`src/rtl/inst_fetch.sv`:
```
// MIPS instruction-fetch stage: owns the PC, drives the instruction memory,
// and registers the fetched word into IF/ID with stall, delay-slot redirect and flush handling.
module inst_fetch #(
   parameter int                ADDR_W   = 32,
   parameter logic [ADDR_W-1:0] RESET_PC = '0
) (
   input  logic              clk,
   input  logic              rst,
   input  logic              stall_i,
   input  logic              flush_i,
   input  logic [ADDR_W-1:0] new_pc_i,
   input  logic              branch_flag_i,
   input  logic [ADDR_W-1:0] branch_target_i,
   output logic              imem_ce,
   output logic [ADDR_W-1:0] imem_addr,
   input  logic [31:0]       imem_data,
   output logic [ADDR_W-1:0] id_pc,
   output logic [31:0]       id_inst,
   output logic              id_valid,
   output logic              id_exc_adel
);

   typedef struct packed {
      logic [ADDR_W-1:0] pc;
      logic [31:0]       inst;
      logic              valid;
      logic              adel;
   } ifid_t;

   logic [ADDR_W-1:0] pc_q, pc_d;
   logic              ce_q, ce_d;
   logic              pend_vld_q, pend_vld_d;
   logic [ADDR_W-1:0] pend_tgt_q, pend_tgt_d;
   ifid_t             ifid_q, ifid_d;
   logic              misaligned;

   assign misaligned = (pc_q[1:0] != 2'b00);

   // PC / pending-redirect next state; flush wins even before the memory is enabled
   always_comb begin
      pc_d       = pc_q;
      ce_d       = 1'b1;
      pend_vld_d = pend_vld_q;
      pend_tgt_d = pend_tgt_q;
      if (flush_i) begin
         pc_d       = new_pc_i;
         pend_vld_d = 1'b0;
      end else if (ce_q) begin
         if (stall_i) begin
            if (branch_flag_i) begin
               pend_tgt_d = branch_target_i;
               pend_vld_d = 1'b1;
            end
         end else if (pend_vld_q) begin
            pc_d       = pend_tgt_q;
            pend_vld_d = 1'b0;
         end else if (branch_flag_i) begin
            pc_d = branch_target_i;
         end else begin
            pc_d = pc_q + ADDR_W'(4);
         end
      end
   end

   // IF/ID: the word fetched this cycle always enters, so a redirect leaves it as the delay slot
   always_comb begin
      ifid_d = ifid_q;
      if (flush_i) begin
         ifid_d.pc    = pc_q;
         ifid_d.inst  = '0;
         ifid_d.valid = 1'b0;
         ifid_d.adel  = 1'b0;
      end else if (!stall_i) begin
         if (!ce_q) begin
            ifid_d.valid = 1'b0;
            ifid_d.inst  = '0;
         end else begin
            ifid_d.pc    = pc_q;
            ifid_d.valid = 1'b1;
            ifid_d.adel  = misaligned;
            ifid_d.inst  = misaligned ? 32'h0 : imem_data;
         end
      end
   end

   always_ff @(posedge clk or posedge rst) begin
      if (rst) begin
         pc_q       <= RESET_PC;
         ce_q       <= 1'b0;
         pend_vld_q <= 1'b0;
         pend_tgt_q <= '0;
         ifid_q     <= '0;
      end else begin
         pc_q       <= pc_d;
         ce_q       <= ce_d;
         pend_vld_q <= pend_vld_d;
         pend_tgt_q <= pend_tgt_d;
         ifid_q     <= ifid_d;
      end
   end

   assign imem_ce     = ce_q;
   assign imem_addr   = pc_q;
   assign id_pc       = ifid_q.pc;
   assign id_inst     = ifid_q.inst;
   assign id_valid    = ifid_q.valid;
   assign id_exc_adel = ifid_q.adel;

endmodule

```
`config.mk`:
```
export PLATFORM = asap7
export DESIGN_NAME = inst_fetch
export DESIGN_NICKNAME = d
export VERILOG_FILES = /design/src/rtl/inst_fetch.sv
export SDC_FILE = /design/constraint.sdc
export NUM_CORES = 1
export LEC_CHECK = 0
export BUFFER_PORTS_ARGS = -buffer_cell BUFx2_ASAP7_75t_R
export CORE_MARGIN = 2
export CORE_UTILIZATION = 30
export CORNER = TC
export CTS_CLUSTER_DIAMETER = 20
export DETAILED_ROUTE_END_ITERATION = 16
export PLACE_DENSITY = 0.49
export SYNTH_ARGS = -nofsm -noshare
export SYNTH_HDL_FRONTEND = slang
export SYNTH_SLANG_ARGS = --single-unit
```
`constraint.sdc`:
```
# times in ps, capacitances in fF
create_clock -name clk -period 860 [get_ports clk]
set_input_delay 172 -clock clk [delete_from_list [all_inputs] [get_ports clk]]
set_output_delay 172 -clock clk [all_outputs]
set_load 1 [all_outputs]
```
==> results.cfg, run 1 <==
[pwr]
peakVddDrop_uv = 1215
total_power_uw = 500.9
p_per_area_nw_per_um2 = 3907
p_leak_uw = 0.08474

[setup_path]
reg2reg_depth = 6
crit_path_end = pend_tgt_q[15]
r2r_start = imem_addr[5]
cp.required_ps = 921
reg2reg_slack_ps = 416
arrival_ps = 544
startpoint = branch_flag_i
end_kind = register
r2r-end = imem_addr[28]
crit_path_start_kind = input pin
crit_fanout = 52
crit_type = in2reg

[clock_tree]
clock-root-buffer = BUFx4
numCtsBuffers = 17
clock_path_buffers = 2
cts_tree = built
postCtsSetupBuffers = 0
cts_hold_buffers = 0
clock_latency_ps = 86
htreeDepth = 4
postCtsResizedCells = 0
clock_sinks = 132
path_clk_slew_ps = 15

[detailed_routing]
via_count = 8430
routed_wl_mm = 3.163
drc = 0
wire_per_inst_um = 2.676
drt_first_pass_iters = 4
first_iter_violations = 262
antenna_left = 0
vias_per_cell = 7.132

[die]
placementRows = 68
start_util = 0.3060
core_area_um2 = 341.1
die_x_um = 22.65
dieArea_um2 = 513.1
pin_count = 200
fp.dieH_um = 22.65

[final_layout]
mostFrequentLayoutCells = 201 x BUFx2, 133 x TIEHIx1, 132 x DFFASRHQNx1
final_common_cell = BUFx2
diodes = 0
drive_gt1_frac = 0.3365
syn_to_final_growth_pct = 22.84
fin_nets = 1134
fin_cells = 1182

[yosys]
synth_compound_area_frac = 0.2200
synth_comb_area_leader = compound AO/OA/AOI/OAI gates
synth_cells = 766
synthesis.area_um2 = 104.4
synth_fa_ha_area_frac = 0
syn_avg_cell_area_um2 = 0.1362
ys_seq_elements = 132
synth-simple-area-share = 0.1848
yosysWarnings = 1
synthXorXnorAreaFrac = 0.003073
synth_seq_area_share = 0.4795
yosys.cell_types.count = 29

[worst_hold_path]
hp-class = reg2reg

[grt]
grt_max_degree = 80
grt_use_total = 0.07310
grt-ovfl-total = 0
grt_pass1_wl_mm = 4.626
grt_pass1_vias = 7568

[timing]
drv_slew = 0
final_hold_viol_count = 0
timing.fmax_mhz = 2071
rsz0062_at_grt = no
period_share = 0.5616
max-slew-margin-rel = 0.3032
hold-worst-slack_ps = 69.28
clock_skew_ps = 5.530
tns_ps = 0
fin_crit_ps = 483.0
layout_setup_ws_ps = 377.0
worstMarginPinSlew_ps = 223.0
setup_viol = 0

[status]
status = completed

[placement]
gp_congestion = 0.5494
io_buffers = 199
dp_hpwl_mm = 2.191
dp.cells = 1150
dpl_worst_slack_ps = 297.9

[flow_run]
drv_cap = 0
cell usage after synthesis:
cell	n	area, um2
AOI21x1	3	0.3499
AND5x1	1	0.1166
XNOR2x2	2	0.3208
OR4x1	20	2.041
OR5x1	5	0.5832
AND2x2	7	0.6124
OAI21x1	7	0.8165
INVx1	119	5.205
BUFx2	88	6.415
NOR2x1	22	1.925
NOR3x1	3	0.4811
OR3x1	59	5.161
TIEHIx1	1	0.04374
AO22x1	11	1.443
NAND2x1	46	4.024
OA21x2	76	7.757
AO221x1	4	0.5832
DFFASRHQNx1	132	50.04
AO21x1	41	3.587
AND4x1	4	0.4082
BUFx3	1	0.08748
AO32x1	45	5.249
OR2x2	5	0.4374
AND3x1	40	3.499
AOI22x1	1	0.1458
OA211x2	18	2.100
AO31x2	1	0.2333
AO222x2	2	0.3499
OA222x2	2	0.3499
sequential cells by signal, indices dropped and copies added (netlist names):
| name | count |
|---|---|
| pend_tgt_q | 32 |
| id_valid | 1 |
| id_pc | 32 |
| imem_ce | 1 |
| id_exc_adel | 1 |
| pend_vld_q | 1 |
| id_inst | 32 |
| imem_addr | 32 |
worst min-delay path by stage:
stage	slack [ps]	cells after the start	from	to
after floorplan	68	2	pend_tgt_q[19]	pend_tgt_q[19]
after global placement	69	2	pend_tgt_q[6]	pend_tgt_q[6]
after detailed placement	69	2	pend_tgt_q[28]	pend_tgt_q[28]
after CTS	69	2	pend_tgt_q[28]	pend_tgt_q[28]
after global routing	71	2	pend_tgt_q[19]	pend_tgt_q[19]
final	69	2	pend_tgt_q[29]	pend_tgt_q[29]
layout make-up:
type	instances	area, um2
tie	133	5.817
timing repair buffer	205	15.09
sequential	132	50.04
clock inverter	5	0.3645
clock buffer	27	5.088
multi-input combinational	425	42.57
tap	136	3.966
fill	1751	212.9
inverter	119	5.263
cells by family after synthesis:
group                  Yosys count
XOR/XNOR                         2
AND/OR/NAND/NOR                212
flip-flops                     132
buffers and inverters          208
other                            1
AO/OA/AOI/OAI                  211
through the flow:
step | utilization | area, um2
floorplan | - | 110.1
global placement | 0.3599 | 122.7
detailed placement | 0.3599 | 122.7
CTS | 0.3759 | 128.2
global route | 0.3759 | 128.2
finish | 0.3759 | 128.2
where the power goes:
| part | internal [uW] | switching, uW | leakage [uW] |
|---|---|---|---|
| clock | 122 | 75.9 | 0.00787 |
| combinational | 58.4 | 57.8 | 0.0542 |
| sequential | 171 | 15.8 | 0.0227 |
| total | 351 | 149 | 0.0847 |
routing by layer:
| layer | wire length, um | GRT usage |
|---|---|---|
| M2 | 1241 | 0.1614 |
| M3 | 1358 | 0.1285 |
| M4 | 404 | 0.04641 |
| M5 | 158 | 0.02596 |
| M6 | 0 | 0 |
| M7 | 0 | 0 |
critical path, cell delays in order:
cell,delay [ps]
BUFx2,65
INVx1,62
OR3x1,81
BUFx3,86
NAND2x1,30
OA21x2,26
No activity file was read; power rests on OpenSTA's default activity.
==> run 2: changes to the inputs <==
Clock period 860 ps to 453 ps, I/O delays scaled along.
==> run 2 against run 1 <==
Effect of this change:
- clock skew increased by 0.36 ps
- sequential power is 89% higher
- die area unchanged
- cell area grew 0.92%
- critical endpoint is now imem_addr[28]
- largest cell class unchanged
==> results.cfg, run 2 (same netlist as run 1, synthesis figures left out) <==
[clock_tree]
clock-root-buffer = BUFx4
clock_latency_ps = 86
postCtsResizedCells = 0
cts_tree = built
clock_sinks = 132
htreeDepth = 4
path_clk_slew_ps = 15
cts_hold_buffers = 0
postCtsSetupBuffers = 0
numCtsBuffers = 17
clock_path_buffers = 2

[final_layout]
utilization = 0.3794
fin_nets = 1144
nFillCells = 1786
mostFrequentLayoutCells = 203 x BUFx2, 133 x TIEHIx1, 132 x DFFASRHQNx1
drive_gt1_frac = 0.3422
final_common_cell = BUFx2
syn_to_final_growth_pct = 23.97
diodes = 0

[grt]
grt_use_total = 0.07343
grt_pass1_wl_mm = 4.632
grt_max_degree = 80
grt_pass1_vias = 7671
grt-ovfl-total = 0

[setup_path]
reg2reg_slack_ps = 55
cp.required_ps = 517
crit_path_start_kind = register
crit_fanout = 21
end_kind = register
crit_type = reg2reg
arrival_ps = 462

[status]
status = completed

[die]
die_x_um = 22.65
placementRows = 68
core_area_um2 = 341.1
pin_count = 200
dieArea_um2 = 513.1
start_util = 0.3060
fp.dieH_um = 22.65

[detailed_routing]
first_iter_violations = 233
wire_per_inst_um = 2.652
drt_first_pass_iters = 4
via_count = 8472
antenna_left = 0
routed_wl_mm = 3.158
drc = 0
vias_per_cell = 7.113

[timing]
period_share = 0.8786
worstMarginPinSlew_ps = 209.7
setup_viol = 0
tns_ps = 0
hold-worst-slack_ps = 22.97
drv_slew = 0
timing.fmax_mhz = 2513
final_hold_viol_count = 0
fin_crit_ps = 398.0
clock_skew_ps = 5.891
max-slew-margin-rel = 0.3445
rsz0062_at_grt = no

[placement]
dp_hpwl_mm = 2.230
io_buffers = 199
gp_congestion = 0.5529

[pwr]
p_per_area_nw_per_um2 = 7373
peakVddDrop_uv = 2142
total_power_uw = 954.0
p_leak_uw = 0.08667

[flow_run]
drv_cap = 0

[worst_hold_path]
hp-class = in2reg
==> run 2: power breakdown <==
| part | total [uW] | internal [uW] | switching [uW] |
|---|---|---|---|
| Sequential | 354 | 324 | 30.0 |
| Combinational | 223 | 112 | 110 |
| Clock | 377 | 243 | 134 |
| Total | 954 | 680 | 274 |
==> run 2: worst max-delay path, cell delays in order, from the launching register on <==
cell,delay [ps]
DFFASRHQNx1,68
OR5x1,67
OR3x1,49
OR5x1,50
BUFx3,36
OR5x1,51
OA211x2,38
AOI21x1,13
==> run 2: path summary, 6_finish.rpt <==
| path | startpoint | endpoint | depth (start not counted) |
|---|---|---|---|
| worst max-delay path | imem_addr[5] | imem_addr[28] | 7 |
| worst min-delay path | imem_data[31] | id_inst[31] | 2 |
| worst max register to register | imem_addr[5] | imem_addr[28] | 7 |
| worst min register to register | pend_tgt_q[24] | pend_tgt_q[24] | 2 |
| max in group asynchronous | rst | id_inst[20] | 3 |
| min in group asynchronous | rst | id_pc[12] | 2 |
==> run 2: layout make-up <==
cell class,count,area (um2),area share
Tap cell,136,3.966,0.03065
Sequential cell,132,50.04,0.3867
Timing Repair Buffer,215,16.20,0.1252
Tie cell,133,5.817,0.04496
Inverter,119,5.263,0.04068
Clock buffer,31,5.526,0.04271
Multi-Input combinational cell,425,42.57,0.3291
==> run 2: metal layers <==
metal | GRT usage | vias to the layer above | wire (um)
M1 | - | 3040 | -
M5 | 0.02698 | 0 | 168
M2 | 0.1622 | 4788 | 1268
M7 | 0 | - | 0
M6 | 0 | 0 | 0
M4 | 0.04595 | 137 | 393
M3 | 0.1290 | 507 | 1328
==> run 2: metrics by stage <==
stage	setup WS [ps]	std cells	instance area [um2]
2_1_floorplan	6.584	898	110.1
3_3_place_gp	58.54	1160	123.9
3_5_place_dp	56.04	1160	123.9
4_1_cts	55.99	1191	129.4
5_1_grt	44.37	1191	129.4
6_report	55.00	1191	129.4
